**src/rtl/peripheral_wb_master_bb.sv**
```systemverilog
`default_nettype none
// ============================================================================
// Module   : peripheral_wb_master_bb
// Purpose  : Command-driven Wishbone B4 burst master. A command (address, byte
//            select, 1..16 beats, read/write) is accepted in IDLE. It is then
//            executed as a linear incrementing burst with retry, error and
//            timeout handling, and reported by a one-cycle done or err pulse.
// Ports    : wb_clk, wb_rst_n        - clock, async active-low reset
//            cmd_*                   - command handshake and fields
//            wdat/wdat_valid/_ready  - write-data stream (one word per beat)
//            rdat/rdat_valid         - read-data stream (no backpressure)
//            done, err               - completion pulses
//            wb_*_o / wb_*_i         - Wishbone master signals
// Revision : 1.0 - initial release
// ============================================================================
module peripheral_wb_master_bb #(
  parameter int DW      = 32,
  parameter int AW      = 32,
  parameter int TIMEOUT = 256
) (
  input  logic            wb_clk,
  input  logic            wb_rst_n,
  input  logic            cmd_valid,
  output logic            cmd_ready,
  input  logic            cmd_we,
  input  logic [AW-1:0]   cmd_adr,
  input  logic [DW/8-1:0] cmd_sel,
  input  logic [3:0]      cmd_len,
  input  logic [DW-1:0]   wdat,
  input  logic            wdat_valid,
  output logic            wdat_ready,
  output logic [DW-1:0]   rdat,
  output logic            rdat_valid,
  output logic            done,
  output logic            err,
  output logic [AW-1:0]   wb_adr_o,
  output logic [DW-1:0]   wb_dat_o,
  output logic [DW/8-1:0] wb_sel_o,
  output logic            wb_we_o,
  output logic            wb_cyc_o,
  output logic            wb_stb_o,
  output logic [2:0]      wb_cti_o,
  output logic [1:0]      wb_bte_o,
  input  logic [DW-1:0]   wb_dat_i,
  input  logic            wb_ack_i,
  input  logic            wb_err_i,
  input  logic            wb_rty_i
);

  // Counter only has to hold 0..TIMEOUT-1.
  localparam int            c_tmo_w    = (TIMEOUT > 1) ? $clog2(TIMEOUT) : 1;
  localparam logic [c_tmo_w-1:0] c_tmo_last = c_tmo_w'(TIMEOUT - 1);
  localparam logic [AW-1:0] c_adr_step = AW'(DW / 8);
  localparam logic [2:0]    c_cti_classic = 3'b000;
  localparam logic [2:0]    c_cti_incr    = 3'b010;
  localparam logic [2:0]    c_cti_end     = 3'b111;

  typedef enum logic [1:0] {
    IDLE = 2'd0,
    BUS  = 2'd1,
    RESP = 2'd2
  } state_t;

  state_t               r_state;
  logic                 r_cmd_ready;
  logic                 r_we;
  logic [AW-1:0]        r_adr;
  logic [DW/8-1:0]      r_sel;
  logic [DW-1:0]        r_dat;
  logic                 r_cyc;
  logic                 r_stb;
  logic [2:0]           r_cti;
  logic [3:0]           r_left;      // beats remaining after the current one
  logic [c_tmo_w-1:0]   r_tmo;
  logic [DW-1:0]        r_rdat;
  logic                 r_rdat_valid;
  logic                 r_done;
  logic                 r_err;

  logic w_strobe;
  logic w_ack;
  logic w_err;
  logic w_silent;
  logic w_abort;
  logic w_wacc;

  // Slave responses only count during a strobe; err beats ack beats rty.
  assign w_strobe = r_cyc & r_stb;
  assign w_err    = w_strobe & wb_err_i;
  assign w_ack    = w_strobe & wb_ack_i & ~wb_err_i;
  assign w_silent = w_strobe & ~wb_ack_i & ~wb_err_i & ~wb_rty_i;
  // A silent strobe with the counter already at TIMEOUT-1 aborts like err.
  assign w_abort  = w_err | (w_silent & (r_tmo == c_tmo_last));

  // For writes the strobe doubles as the "beat pending" flag.
  assign wdat_ready = (r_state == BUS) & r_we & ~r_stb;
  assign w_wacc     = wdat_ready & wdat_valid;

  always_ff @(posedge wb_clk or negedge wb_rst_n) begin
    if (!wb_rst_n) begin
      r_state      <= IDLE;
      r_cmd_ready  <= 1'b0;
      r_we         <= 1'b0;
      r_adr        <= '0;
      r_sel        <= '0;
      r_dat        <= '0;
      r_cyc        <= 1'b0;
      r_stb        <= 1'b0;
      r_cti        <= c_cti_classic;
      r_left       <= 4'd0;
      r_tmo        <= '0;
      r_rdat       <= '0;
      r_rdat_valid <= 1'b0;
      r_done       <= 1'b0;
      r_err        <= 1'b0;
    end else begin
      r_rdat_valid <= 1'b0;
      r_done       <= 1'b0;
      r_err        <= 1'b0;
      case (r_state)
        IDLE: begin
          r_cmd_ready <= 1'b1;
          if (cmd_valid && r_cmd_ready) begin
            r_cmd_ready <= 1'b0;
            r_state     <= BUS;
            r_we        <= cmd_we;
            r_adr       <= cmd_adr;
            r_sel       <= cmd_sel;
            r_left      <= cmd_len;
            r_cti       <= (cmd_len == 4'd0) ? c_cti_classic : c_cti_incr;
            r_cyc       <= 1'b1;
            r_stb       <= ~cmd_we;   // reads strobe at once, writes wait for data
            r_tmo       <= '0;
          end
        end
        BUS: begin
          if (w_wacc) begin
            r_dat <= wdat;
            r_stb <= 1'b1;
          end
          if (w_abort) begin
            r_cyc   <= 1'b0;
            r_stb   <= 1'b0;
            r_err   <= 1'b1;
            r_tmo   <= '0;
            r_state <= RESP;
          end else if (w_ack) begin
            r_adr <= r_adr + c_adr_step;
            r_tmo <= '0;
            if (!r_we) begin
              r_rdat       <= wb_dat_i;
              r_rdat_valid <= 1'b1;
            end
            if (r_left == 4'd0) begin
              r_cyc   <= 1'b0;
              r_stb   <= 1'b0;
              r_done  <= 1'b1;
              r_state <= RESP;
            end else begin
              r_left <= r_left - 4'd1;
              r_cti  <= (r_left == 4'd1) ? c_cti_end : c_cti_incr;
              if (r_we) begin
                r_stb <= 1'b0;
              end
            end
          end else if (w_silent) begin
            r_tmo <= r_tmo + c_tmo_w'(1);
          end else begin
            // rty, or no strobe (write wait state): restart the count
            r_tmo <= '0;
          end
        end
        RESP: begin
          r_state     <= IDLE;
          r_cmd_ready <= 1'b1;
        end
        default: begin
          r_state <= IDLE;
        end
      endcase
    end
  end

  assign cmd_ready  = r_cmd_ready;
  assign rdat       = r_rdat;
  assign rdat_valid = r_rdat_valid;
  assign done       = r_done;
  assign err        = r_err;
  assign wb_adr_o   = r_adr;
  assign wb_dat_o   = r_dat;
  assign wb_sel_o   = r_sel;
  assign wb_we_o    = r_we;
  assign wb_cyc_o   = r_cyc;
  assign wb_stb_o   = r_stb;
  assign wb_cti_o   = r_cti;
  assign wb_bte_o   = 2'b00;

endmodule
`default_nettype wire

```
**config.mk**
```make
export PLATFORM = asap7
export DESIGN_NAME = peripheral_wb_master_bb
export DESIGN_NICKNAME = d
export VERILOG_FILES = /design/src/rtl/peripheral_wb_master_bb.sv
export SDC_FILE = /design/constraint.sdc
export NUM_CORES = 1
export LEC_CHECK = 0
export ABC_AREA = 0
export ABC_CLOCK_PERIOD_IN_PS = 1031
export BUFFER_PORTS_ARGS = -buffer_cell BUFx2_ASAP7_75t_R
export CAP_MARGIN = 10
export CELL_PAD_IN_SITES_DETAIL_PLACEMENT = 1
export CELL_PAD_IN_SITES_GLOBAL_PLACEMENT = 1
export CORE_UTILIZATION = 35
export CORNER = WC
export DETAILED_ROUTE_END_ITERATION = 8
export GPL_TIMING_DRIVEN = 0
export PLACE_DENSITY_LB_ADDON = 0.05
export SETUP_SLACK_MARGIN = 50.0
export SLEW_MARGIN = 25
export SYNTH_ARGS = -nofsm -noshare
export SYNTH_HDL_FRONTEND = slang
export SYNTH_SLANG_ARGS = --single-unit
```
**constraint.sdc**
```tcl
# times in ps, capacitances in fF
create_clock -name wb_clk -period 1031 [get_ports wb_clk]
set_clock_uncertainty 5 [all_clocks]
set_input_delay 51.55 -clock wb_clk [delete_from_list [all_inputs] [get_ports wb_clk]]
set_output_delay 51.55 -clock wb_clk [all_outputs]
set_load 2 [all_outputs]
```
# Word level (Yosys, flattened, before mapping)
# Cells that the tools add are included.
[totals] wordCells=111 mem_bits_rw=0 regBits=124 latch_bits=0 mem_count=0 output_inout_bits=113 mem_bits_ro=0
[op_classes] n_mux=50 n_mul=0 n_reduce_logical=14 addsub=3 n_eq_ne=10 shifts=0 order_cmp=0 n_bitwise=19 div=0
[ops] operator="2-to-1 mux 32 bit" count=3
[ops] operator="case mux 32 bit (2 select lines)" count=1
[ops] operator="adder 32 x 3 -> 32 bit (second input constant)" count=1
[ops] operator="2-to-1 mux 8 bit" count=4
[ops] operator="2-to-1 mux 1 bit" count=21
[ops] operator="2-to-1 mux 4 bit" count=4
[ops] operator="case mux 8 bit (2 select lines)" count=1
[ops] operator="2-to-1 mux 3 bit" count=5
[ops] operator="AND reduction 4 bit" count=3
[ops] operator="AND 1 bit" count=11
[ops] operator="2-to-1 mux 2 bit" count=5
[ops] operator="adder 8 x 1 -> 8 bit (second input constant)" count=1
[ops] operator="== test 8 bit (second input constant)" count=1
[ops] operator="logical NOT 4 bit" count=2
[ops] operator="!= test 2 bit (second input constant)" count=4
[ops] operator="case mux 4 bit (2 select lines)" count=1
[ops] operator="inverter 1 bit" count=7
[ops] operator="case mux 1 bit (2 select lines)" count=3
[ops] operator="case mux 3 bit (2 select lines)" count=1
[ops] operator="AND reduction 2 bit" count=3
[ops] operator="AND reduction 5 bit" count=1
[ops] operator="== test 4 x 1 -> 1 bit (second input constant)" count=1
[ops] operator="case mux 2 bit (2 select lines)" count=1
[ops] operator="nonzero test 2 bit" count=2
[ops] operator="other kinds (9)" count=9

# Logic depth before layout (Yosys ltp)
# Gate-level depths: netlist of run 1.
[depth] ltp_word=10 depth_mapped=8 mapped_depth_nobuf=5

# Least setup slack after synthesis of run 1
# OpenSTA, ideal clock, no wires.
[synth_path] kind="register -> register" from="reg r_adr[2] (netlist: wb_adr_o[2])" to="reg r_adr[29] (netlist: wb_adr_o[29])" required_time_ps=985.9 path_slack_ps=534.9 path_buffers=2 path_stages_with_launch=8 arrival_ps=451.0 synth_period_minus_slack_ps=496.1 path_cell_list="DFFASRHQNx1 > OR4x1 > OR2x2 > BUFx2 > BUFx2 > OR4x1 > AO21x1 > AOI22x1"
[synth_between] elab_chain_len=4
[synth_lines] element="start: declaration" line="67" rtl="logic [AW-1:0] r_adr;"
[synth_lines] element="start signal: assignment" line="127" rtl="r_adr <= cmd_adr;"
[synth_lines] element="start signal: assignment" line="148" rtl="r_adr <= r_adr + c_adr_step;"
[synth_lines] element="adder 32 x 3 -> 32 bit" line="148"
[synth_lines] element="2-to-1 mux 32 bit" line="147" rtl="end else if (w_ack) begin"
[synth_lines] element="2-to-1 mux 32 bit" line="141" rtl="if (w_abort) begin"
[synth_lines] element="case mux 32 bit (2 select lines)" line="120" rtl="case (r_state)"
# Every way passes these cells. The select of a mux whose other input is x is not followed.
# A chain may end at the register's enable or synchronous reset.

# Final worst setup path of run 1
# Same ends and word-level chain as after synthesis.

==> summary.log, run 1 <==
[outcome] result of the run completed
[logic_synthesis] synthesized area divided by synthesized cell count 0.137 µm²
[drt] Routed wire per std cell 2.06 µm
[timing] transition time of the tightest slew-check pin 114 ps
[drt] DR pass1 iterations 5
[grt] global-route wire length before repair 4280 µm
[logic_synthesis] sequential cell area fraction in the yosys report 49.9%
[run] max-capacitance violation count 0
[logic_synthesis] area fraction of the dominant cell type after synthesis 49.9%
[logic_synthesis] dominant synthesized flop cell DFFASRHQNx1_ASAP7_75t_R
[drt] Residual DRC 0
[timing] final-report setup violation count 0
[timing] final worst-path setup slack 481 ps
[logic_synthesis] number of distinct library cells after synthesis 33
[clock_network] number of gates given a new drive strength after cts 0
[critical_path] worst endpoint required time 1112 ps
[critical_path] Worst setup EP type flop
[floorplanning] die height 18.3 µm
[drt] Detailed Route Iter0 Violations 170
[floorplanning] total core area 264 µm²
[floorplanning] IO Pins 225
[logic_synthesis] mapped cell area 93.5 µm²
[cells_and_area] antenna cell count 0
[timing] setup repair after global routing missed its margin no
[place] Place WS 492 ps
[drt] number of vias per cell 6.28
[critical_path] classification of the worst setup path reg2reg
[logic_synthesis] synth top area cells DFFASRHQNx1_ASAP7_75t_R, AO21x1_ASAP7_75t_R, INVx1_ASAP7_75t_R
[timing] maximum operating frequency 1.82 GHz
[cells_and_area] fin area 139 µm²
[timing] normalized max-slew margin 64.3%
[timing] aggregate negative setup slack 0 ps
[logic_synthesis] area leader, netlist DFFASRHQNx1_ASAP7_75t_R
[clock_network] TritonCTS clock tree done
[place] post-place instance area 120 µm²
[clock_network] H-tree depth 4
[floorplanning] Die W 18.3 µm
[logic_synthesis] flip-flop and latch count after synthesis 123
[cells_and_area] Syn-to-layout area delta 48.2%
[floorplanning] Std-Cell Rows 60
[cells_and_area] fraction of layout instances using a drive strength above 1 45.1%
[place] Post-DP HPWL 1960 µm
[timing] final count of pins violating max slew 0
[place] final weighted congestion in routability-driven placement 0.559
[hold_path] Tightest Hold Check Type in2reg
[floorplanning] starting density of the core 35.4%
[logic_synthesis] count of warnings emitted by yosys 1
[drt] WL M2 1140 µm
[grt] GRT Total Usage 9.86%
[floorplanning] Die Footprint 336 µm²
[clock_network] number of clock sinks 123
[cells_and_area] most common cell after layout, fill and taps aside BUFx2_ASAP7_75t_R
[power] power per unit of standard cell area 4670 nW/µm²
[clock_network] clk buf depth 2
[power] worst voltage drop across the vdd grid 1.82 mV
[drt] M4 Routed Length 209 µm
[critical_path] worst path arrival time 630 ps
[timing] count of endpoints failing hold in the final timing report 0
[logic_synthesis] number of instances in the synthesized netlist 680
[grt] pin count of the biggest net entering global routing 49
[drt] final antenna-violating net count 0
[clock_network] Num CTS Buffers 17
[power] Leak Pwr 1.41 µW
[clock_network] buffer type at the clock tree root BUFx4_ASAP7_75t_R
[cells_and_area] highest-count cells in the layout ignoring fill and taps BUFx2_ASAP7_75t_R, INVx1_ASAP7_75t_R, DFFASRHQNx1_ASAP7_75t_R, TIEHIx1_ASAP7_75t_R, AO21x1_ASAP7_75t_R
[logic_synthesis] asr flop ratio synth 100%
[critical_path] Startpoint Class flop
[timing] final period utilization 53.3%
[drt] Routed WL 2820 µm
[critical_path] worst-path fanout max 10
[clock_network] post-CTS repair timing setup buffer count 0
[drt] number of vias in the routed layout 8,579
[place] Port Buffers 222
[timing] Hold Worst Slack 3.87 ps
[grt] number of global-route vias before repair 8,258
[grt] global route total overflow 0
[clock_network] clock latency reported for the late side of the worst-skew pair 124 ps
[clock_network] clock slew at the register clock pins of the worst setup and hold paths 22 ps
[timing] Tmin final 550 ps
[cells_and_area] nets@finish 1,345
[drt] M3 routed wirelength 1340 µm
==> synthesized netlist by cell type (16+ instances only) <==
master	instances
AND2x2_ASAP7_75t_R	16
AND3x1_ASAP7_75t_R	42
AO21x1_ASAP7_75t_R	106
BUFx2_ASAP7_75t_R	47
DFFASRHQNx1_ASAP7_75t_R	123
INVx1_ASAP7_75t_R	128
NOR2x1_ASAP7_75t_R	43
OA21x2_ASAP7_75t_R	26
OAI21x1_ASAP7_75t_R	18
OR3x1_ASAP7_75t_R	21
OR4x1_ASAP7_75t_R	22
==> what timing repair did <==
item,in CTS,in global routing
hold endpoints to repair,179,3
endpoints found under the setup margin,0,0
hold buffers,182,3
==> per-layer routing <==
metal	up-vias	global-route usage, %	part of all wire [%]
M7	-	0	0
M3	499	19.4	48
M1	3235	-	-
M6	2	0	0
M2	4704	23.0	41
M4	137	2.62	7.4
M5	2	3.44	4.4
==> report_power, final <==
| part | switching, µW | internal [µW] | leakage (µW) |
|---|---|---|---|
| logic | 165 | 149 | 1.02 |
| registers | 35.2 | 177 | 0.283 |
| clock network | 47.3 | 72.8 | 0.102 |
==> kinds of logic (layout without fill, tap and decap cells) <==
logic type | Yosys count | in the layout | synth area share (%)
other cells | 2 | 125 | 0.0936
buf+inv | 178 | 620 | 10.1
simple gates | 178 | 178 | 17.6
compound gates | 197 | 197 | 22.0
flops | 123 | 123 | 49.9
xor+xnor | 2 | 2 | 0.343
==> metrics by stage <==
stage                     instances  utilization, %  power (µW)
after floorplan                 803               -         424
final                          1365            52.5         648
after global routing           1365            52.5         673
after CTS                      1360            52.2         650
after global placement         1145            44.9         518
after detailed placement       1147            45.2         520
==> final timing paths <==
check | start | to | slack (ps) | depth (start not counted)
min reg2reg | r_tmo[3] | r_tmo[3] | 81 | 1
max in group asynchronous | wb_rst_n | wb_dat_o[29] | 865 | 7
max | wb_adr_o[2] | wb_adr_o[29] | 481 | 7
min in group asynchronous | wb_rst_n | rdat[17] | 19 | 5
min | wb_err_i | err | 4 | 4
max reg2reg | wb_adr_o[2] | wb_adr_o[29] | 481 | 7
==> critical path, cell delays in order, from the launching register on <==
cell and delay (ps):
DFFASRHQNx1_ASAP7_75t_R 125, OR4x1_ASAP7_75t_R 100, OR2x2_ASAP7_75t_R 48, BUFx2_ASAP7_75t_R 43, BUFx2_ASAP7_75t_R 57, OR4x1_ASAP7_75t_R 71, AO21x1_ASAP7_75t_R 40, AOI22x1_ASAP7_75t_R 21
==> registers in the layout, summed over array words and instances (netlist names) <==
register	count
wb_dat_o	32
err	1
wb_we_o	1
wb_stb_o	1
wb_cti_o	2
wb_cyc_o	1
r_tmo	8
rdat_valid	1
cmd_ready	1
done	1
r_state	2
wb_sel_o	4
rdat	32
wb_adr_o	32
r_left	4
==> final cells by class <==
| type | instances | area, µm² |
|---|---|---|
| Tie cell | 125 | 5.47 |
| Sequential cell | 123 | 46.6 |
| Inverter | 128 | 5.60 |
| Tap cell | 120 | 3.50 |
| Clock buffer | 23 | 4.48 |
| Multi-Input combinational cell | 377 | 37.4 |
| Clock inverter | 8 | 0.685 |
| Fill cell | 2016 | 126 |
| Timing Repair Buffer | 411 | 31.1 |
| Buffer | 50 | 3.81 |
Note: power is estimated with default switching activity, not from simulation.
==> inputs of run 2 (changes only) <==
--- a/config.mk
+++ b/config.mk
@@ -5,8 +5,8 @@
 export SDC_FILE = /design/constraint.sdc
 export NUM_CORES = 1
 export LEC_CHECK = 0
-export ABC_AREA = 0
-export ABC_CLOCK_PERIOD_IN_PS = 1031
+export ABC_AREA = 1
+export ABC_CLOCK_PERIOD_IN_PS = 513
 export BUFFER_PORTS_ARGS = -buffer_cell BUFx2_ASAP7_75t_R
 export CAP_MARGIN = 10
 export CELL_PAD_IN_SITES_DETAIL_PLACEMENT = 1
==> constraint.sdc (replaced) <==
# times in ps, capacitances in fF
create_clock -name wb_clk -period 513 [get_ports wb_clk]
set_clock_uncertainty 5 [all_clocks]
set_input_delay 25.65 -clock wb_clk [delete_from_list [all_inputs] [get_ports wb_clk]]
set_output_delay 25.65 -clock wb_clk [all_outputs]
set_load 2 [all_outputs]
==> run 2 against run 1 <==
Against the previous run: global-route usage increased by 0.19 points; worst setup slack got worse by 420 ps; area after synthesis increased by 4.5%; sequential power increased by 120%; largest cell class unchanged.
==> summary.log, run 2 <==
[critical_path] worst-case register-to-register setup slack 64 ps [-417 ps]
[run] max-capacitance violation count 0 [unchanged]
[logic_synthesis] asr flop ratio synth 100% [unchanged]
[drt] number of vias per cell 5.94 [-5.6%]
[grt] pin count of the biggest net entering global routing 47 [-4.1%]
[timing] final period utilization 88.6%
[drt] Routed wire per std cell 1.97 µm [-4.5%]
[grt] M2 layer usage reported by global route 23.0% [+0.050 points]
[clock_network] clock slew at the register clock pins of the worst setup and hold paths 22 ps [about the same]
[timing] transition time of the tightest slew-check pin 111 ps [-2.84 ps]
[timing] normalized max-slew margin 65.2% [+0.89 points]
[drt] Detailed Route Iter0 Violations 156 [-8.2%]
[critical_path] first element of the critical path r_state[1]
[floorplanning] starting density of the core 35.7% [+0.29 points]
[place] Post-Place Cells 1,184 [+3.2%]
[logic_synthesis] number of instances in the synthesized netlist 715 [+5.1%]
[grt] M4 routing resource usage after global routing 3.05% [+0.43 points]
[logic_synthesis] synth top area cells DFFASRHQNx1_ASAP7_75t_R, AO21x1_ASAP7_75t_R, INVx1_ASAP7_75t_R
[critical_path] count of cell instances traversed by the critical path 6 [-1]
[grt] GRT Total Usage 10.0% [+0.19 points]
[drt] number of vias in the routed layout 9,146 [+6.6%]
[power] Leak Pwr 1.58 µW [+12%]
[clock_network] TritonCTS clock tree done
[critical_path] critical path's slowest cell DFFASRHQNx1_ASAP7_75t_R
[timing] final count of pins violating max slew 0 [unchanged]
[clock_network] clock latency reported for the late side of the worst-skew pair 124 ps [about the same]
[critical_path] capture instance of the worst register-to-register path wb_adr_o[28]
[floorplanning] Std-Cell Rows 61 [+1.7%]
[cells_and_area] fraction of layout instances using a drive strength above 1 48.3% [+3.2 points]
[cells_and_area] nets@finish 1,519 [+13%]
[floorplanning] Die Footprint 350 µm² [+4.0%]
[place] final weighted congestion in routability-driven placement 0.536 [-4.0%]
[clock_network] number of clock sinks 123 [unchanged]
[cells_and_area] Syn-to-layout area delta 56.5%
[timing] final-report setup violation count 0 [unchanged]
[logic_synthesis] count of warnings emitted by yosys 1 [unchanged]
[critical_path] Worst setup EP type output pin
[grt] M3 Resource Use GR 20.7% [+1.2 points]
[logic_synthesis] most repeated cell in the gate-level netlist after synthesis INVx1_ASAP7_75t_R
[timing] aggregate negative setup slack 0 ps [unchanged]
[hold_path] Tightest Hold Check Type in2reg
[floorplanning] die height 18.7 µm [+2.0%]
[drt] final antenna-violating net count 0 [unchanged]
[timing] count of endpoints failing hold in the final timing report 0 [unchanged]
[critical_path] combined buffer and inverter count along the critical path 4 [+2]
[critical_path] worst-path fanout max 10 [unchanged]
[timing] final worst-path setup slack 58.4 ps [-423 ps]
[critical_path] crit-path max cell delay 95 ps [-30 ps]
[critical_path] timing endpoint of the critical path wdat_ready
[timing] setup repair after global routing missed its margin yes
[cells_and_area] highest-count cells in the layout ignoring fill and taps BUFx2_ASAP7_75t_R, INVx1_ASAP7_75t_R, DFFASRHQNx1_ASAP7_75t_R, TIEHIx1_ASAP7_75t_R, AO21x1_ASAP7_75t_R
[clock_network] buffer type at the clock tree root BUFx4_ASAP7_75t_R
[drt] Routed WL 3040 µm [+7.8%]
[logic_synthesis] dominant synthesized flop cell DFFASRHQNx1_ASAP7_75t_R
[floorplanning] IO Pins 225 [unchanged]
[cells_and_area] antenna cell count 0 [unchanged]
[grt] global-route wire length before repair 4450 µm [+4.0%]
[hold_path] startpoint of the worst hold path cmd_len[3]
[place] Port Buffers 222 [unchanged]
[critical_path] cell class contributing the biggest share of worst-path delay buffers and inverters
[logic_synthesis] number of distinct library cells after synthesis 39 [+18%]
[power] worst voltage drop across the vdd grid 5.20 mV [+190%]
[critical_path] R2R Path Start r_state[0]
[critical_path] worst path arrival time 424 ps [-206 ps]
[power] power per unit of standard cell area 9800 nW/µm² [+110%]
[grt] global route total overflow 0 [unchanged]
[logic_synthesis] synthesized area divided by synthesized cell count 0.137 µm² [-0.59%]
[cells_and_area] most common cell after layout, fill and taps aside BUFx2_ASAP7_75t_R
[floorplanning] total core area 274 µm² [+3.7%]
[critical_path] chain of cells forming the critical path INVx2 > NOR2x2 > AND3x1 > BUFx3 > BUFx4f > BUFx2
[cells_and_area] fin cells 1,541 [+13%]
[critical_path] number of cells on the worst reg-to-reg path 10 [+3]
[clock_network] clk buf depth 2 [unchanged]
[logic_synthesis] area fraction of the dominant cell type after synthesis 47.7% [-2.2 points]
[timing] maximum operating frequency 2.20 GHz
[clock_network] H-tree depth 4 [unchanged]
[place] Place WS 50.5 ps [-442 ps]
[drt] DR pass1 iterations 3 [-2]
[drt] Residual DRC 0 [unchanged]
[outcome] result of the run completed
[floorplanning] Die W 18.7 µm [+2.0%]
[logic_synthesis] area leader, netlist DFFASRHQNx1_ASAP7_75t_R
[timing] Tmin final 455 ps
[grt] busiest layer in global routing M2
[clock_network] Num CTS Buffers 17 [unchanged]
[place] Post-DP HPWL 1960 µm [-0.26%]
[critical_path] classification of the worst setup path reg2out
[grt] number of global-route vias before repair 8,674 [+5.0%]
[logic_synthesis] flip-flop and latch count after synthesis 123 [unchanged]
[cells_and_area] core utilization of the finished layout 55.8% [+3.4 points]
[critical_path] Startpoint Class flop
[logic_synthesis] sequential cell area fraction in the yosys report 47.7% [-2.2 points]
[critical_path] worst endpoint required time 482 ps [-629 ps]
[logic_synthesis] mapped cell area 97.7 µm² [+4.5%]
[logic_synthesis] top cells by count, synth INVx1_ASAP7_75t_R, DFFASRHQNx1_ASAP7_75t_R, AO21x1_ASAP7_75t_R
-- run 2: cell count changes in the layout (fill, tap and decap cells not counted), sizes merged, moves of 7 or more --
cell and delta:
OR4 -21, BUF +124, AND3 +7, NAND2 +35, INV +23, NOR2 +24, OR2 -12, OA21 -14
OAI21 +19, OR3 -14, AOI21 +20
-- run 2: cell families (layout without fill, tap and decap cells) --
kind of cell | count (synthesis) | count (layout) | synth area share, %
XOR/XNOR | 4 | 4 | 0.657
buffers and inverters | 187 | 768 | 10.8
other | 2 | 125 | 0.0895
flip-flops | 123 | 123 | 47.7
AND/OR/NAND/NOR | 198 | 198 | 19.2
AO/OA/AOI/OAI | 201 | 201 | 21.5
-- run 2: how the worst min path moves through the flow --
stage,end,depth (start not counted)
CTS,wb_adr_o[2],3
floorplan,cmd_ready,0
finish,wb_cti_o[1],4
global route,rdat[6],5
detailed placement,wb_dat_o[13],1
global placement,wb_sel_o[1],2
-- run 2: layout make-up --
class                   count  area, µm²
inverters                 148       6.75
tie cells                 125       5.47
clock buffers              19       3.75
flip-flops and latches    123       46.6
fillers                  2188        121
clock inverters            12       1.30
well taps                 122       3.56
multi-input cells         403       40.6
plain buffers              39       3.95
repair buffers            550       40.9
-- run 2: worst min-delay path, delay by kind of cell --
kind | cells | cell delay [ps]
AOI/OAI and AO/OA | 1 | 25
and+or+nand+nor | 1 | 28
buffers and inverters | 2 | 46
-- run 2: timing repair --
action | CTS | global route
setup buffers | 4 | 10
endpoints found under the setup margin | 12 | 29
hold buffers | 245 | 67
pin swaps | 1 | 2
gates cloned | 0 | 0
endpoints found under the hold margin | 204 | 55
-- run 2: per-stage QoR --
stage	hold slack, ps	cell area [µm²]	total power [µW]
after detailed placement	39.4	124	1200
after global routing	0.0217	153	1560
after floorplan	-7.60	103	987
final	3.11	153	1500
after CTS	-42.7	147	1480
after global placement	56.9	123	1190
-- run 2: metal layers --
layer	vias up	wire, µm
M2	4995	1170
M6	0	0
M7	-	0
M4	128	270
M1	3536	-
M3	487	1480
M5	0	109
-- run 2: power by group --
group	internal, µW	switching, µW	total [µW]	leakage [µW]
sequential	376	81.2	458	0.287
clock	129	102	231	0.0949
combinational	382	427	810	1.20
total	888	610	1500	1.58
==> inputs of run 3 (changes only) <==
--- a/config.mk
+++ b/config.mk
@@ -11,6 +11,7 @@
 export CAP_MARGIN = 10
 export CELL_PAD_IN_SITES_DETAIL_PLACEMENT = 1
 export CELL_PAD_IN_SITES_GLOBAL_PLACEMENT = 1
+export CORE_MARGIN = 2
 export CORE_UTILIZATION = 35
 export CORNER = WC
 export DETAILED_ROUTE_END_ITERATION = 8
==> run 3 against run 2 <==
Against the previous run: non-clock buffer count down 7; largest cell class unchanged; cell count down 0.39%; hold slack better by 2.1 ps; first-iteration DRC count up 56%; critical path type is now reg2reg; global-route usage down 1.3 points; count of clock-buffer cells in the layout unchanged.
==> summary.log, run 3 (same netlist as run 2, synthesis figures left out) <==
[outcome] result of the run completed
[power] power per unit of standard cell area 9740 nW/µm² [-0.61%]
[clock_network] Num CTS Buffers 17 [unchanged]
[cells_and_area] fraction of layout instances using a drive strength above 1 48.1% [-0.15 points]
[timing] setup repair after global routing missed its margin yes
[timing] final period utilization 88.9% [+0.24 points]
[timing] Tmin final 456 ps [+1.22 ps]
[power] Pwr Total 1490 µW [-0.87%]
[power] sequential share of power 30.9% [+0.3 points]
[drt] DR pass1 iterations 4 [+1]
[place] Port Buffers 222 [unchanged]
[clock_network] number of clock sinks 123 [unchanged]
[floorplanning] starting density of the core 35.7% [unchanged]
[timing] final count of pins violating max slew 0 [unchanged]
[critical_path] worst endpoint required time 596 ps [+113 ps]
[timing] maximum operating frequency 2.19 GHz [-0.27%]
[drt] Detailed Route Iter0 Violations 243 [+56%]
[place] final weighted congestion in routability-driven placement 0.550 [+2.5%]
[cells_and_area] core utilization of the finished layout 55.7% [-0.14 points]
[power] Switching Share 41.2% [+0.50 points]
[grt] global route total overflow 0 [unchanged]
[drt] final antenna-violating net count 0 [unchanged]
[drt] Routed wire per std cell 2.13 µm [+8.0%]
[power] net switching power 612 µW [+0.34%]
[clock_network] clk buf depth 2 [unchanged]
[power] clock share of power 15.0% [-0.4 points]
[drt] Routed WL 3270 µm [+7.6%]
[floorplanning] Die Footprint 429 µm² [+23%]
[critical_path] Startpoint Class flop
[grt] GRT Total Usage 8.79% [-1.3 points]
[hold_path] Tightest Hold Check Type in2reg
[grt] number of global-route vias before repair 8,779 [+1.2%]
[critical_path] classification of the worst setup path reg2reg
[drt] Residual DRC 0 [unchanged]
[critical_path] worst-path fanout max 10 [unchanged]
[power] cell-internal power 872 µW [-1.7%]
[floorplanning] Die W 20.7 µm [+11%]
[cells_and_area] most common cell after layout, fill and taps aside BUFx2_ASAP7_75t_R
[drt] WL M2 1270 µm [+8.1%]
[timing] normalized max-slew margin 64.9% [-0.23 points]
[run] max-capacitance violation count 0 [unchanged]
[clock_network] buffer type at the clock tree root BUFx4_ASAP7_75t_R
[critical_path] worst path arrival time 538 ps [+114 ps]
[cells_and_area] highest-count cells in the layout ignoring fill and taps BUFx2_ASAP7_75t_R, INVx1_ASAP7_75t_R, DFFASRHQNx1_ASAP7_75t_R, TIEHIx1_ASAP7_75t_R, AO21x1_ASAP7_75t_R
[cells_and_area] Syn-to-layout area delta 56.1%
[power] worst voltage drop across the vdd grid 5.04 mV [-3.0%]
[floorplanning] die height 20.7 µm [+11%]
[cells_and_area] nets@finish 1,512 [-0.46%]
[cells_and_area] antenna cell count 0 [unchanged]
[drt] M4 Routed Length 269 µm [-0.37%]
[place] post-place instance area 124 µm² [about the same]
[clock_network] H-tree depth 4 [unchanged]
[floorplanning] Std-Cell Rows 61 [unchanged]
[timing] final-report setup violation count 0 [unchanged]
[floorplanning] total core area 274 µm² [unchanged]
[grt] pin count of the biggest net entering global routing 49 [+4.3%]
[place] Post-DP HPWL 2190 µm [+12%]
[drt] number of vias in the routed layout 9,215 [+0.75%]
[floorplanning] IO Pins 225 [unchanged]
[power] Leak Pwr 1.57 µW [-0.82%]
[drt] top routing layer in use M5
[timing] count of endpoints failing hold in the final timing report 0 [unchanged]
[clock_network] clock latency reported for the late side of the worst-skew pair 124 ps [about the same]
[clock_network] TritonCTS clock tree done
[cells_and_area] fin area 152 µm² [-0.26%]
[drt] number of vias per cell 6.00 [+1.1%]
[grt] global-route wire length before repair 4830 µm [+8.7%]
[power] combinational share of power 54.1% [about the same]
[timing] aggregate negative setup slack 0 ps [unchanged]
[timing] transition time of the tightest slew-check pin 112 ps [+0.734 ps]
[clock_network] clock slew at the register clock pins of the worst setup and hold paths 22 ps [about the same]
[drt] M3 routed wirelength 1560 µm [+5.1%]
[critical_path] Worst setup EP type flop
[run 3: cell count changes in the layout (fill, tap and decap cells not counted), sizes merged]
cell,previous run,this run
BUF,608,601
INV,159,160
[run 3: per-layer routing]
| metal | vias up | global-route usage [%] |
|---|---|---|
| M5 | 0 | 2.96 |
| M6 | 0 | 0 |
| M1 | 3522 | - |
| M2 | 5047 | 19.9 |
| M7 | - | 0 |
| M3 | 492 | 17.5 |
| M4 | 154 | 2.63 |
[run 3: through the flow]
step	setup slack, ps	hold slack [ps]	instances
2_1_floorplan	98.5	-7.60	838
3_3_place_gp	50.2	56.9	1182
3_5_place_dp	50.4	34.0	1184
4_1_cts	50.0	-39.4	1462
5_1_grt	43.3	0.500	1535
6_report	57.1	5.21	1535
[run 3: layout make-up]
cell class                 instances  area, µm²
clock inverter                    13       1.36
buffer                            39       3.98
inverter                         148       6.75
sequential                       123       46.6
tap                              122       3.56
clock buffer                      19       3.51
multi-input combinational        403       40.7
fill                            2180        121
timing repair buffer             543       40.5
tie                              125       5.47
[run 3: worst paths after layout]
kind	slack, ps	depth (start not counted)	to	start
min in group asynchronous	18	6	wb_dat_o[18]	wb_rst_n
hold / removal	5	5	wb_dat_o[0]	wdat[0]
max in group asynchronous	343	7	r_tmo[4]	wb_rst_n
setup / recovery	57	8	rdat[19]	wb_stb_o
hold reg to reg	85	1	r_left[3]	r_left[3]
setup reg to reg	57	8	rdat[19]	wb_stb_o
[run 3: power by group through the flow]
stage	registers, µW	clock network, µW	logic, µW
after floorplan	452	0	536
final	459	222	804
after global routing	466	234	851
after CTS	458	226	789
after global placement	462	0	737
after detailed placement	462	0	743
[run 3: critical path: stages, from the launching register on]
cell and delay, ps:
DFFASRHQNx1_ASAP7_75t_R 119, NOR2x2_ASAP7_75t_R 32, AND2x4_ASAP7_75t_R 37, NAND2x2_ASAP7_75t_R 22, INVx2_ASAP7_75t_R 17, AND3x1_ASAP7_75t_R 46, BUFx6f_ASAP7_75t_R 41, BUFx2_ASAP7_75t_R 53
AO21x1_ASAP7_75t_R 44
[run 3: timing repair]
action                                 CTS  global route
hold buffers                           245            64
setup endpoints to repair               11            45
gates cloned                             0             0
setup buffers                            1             9
endpoints found under the hold margin  238            53
pin swaps                                0             2
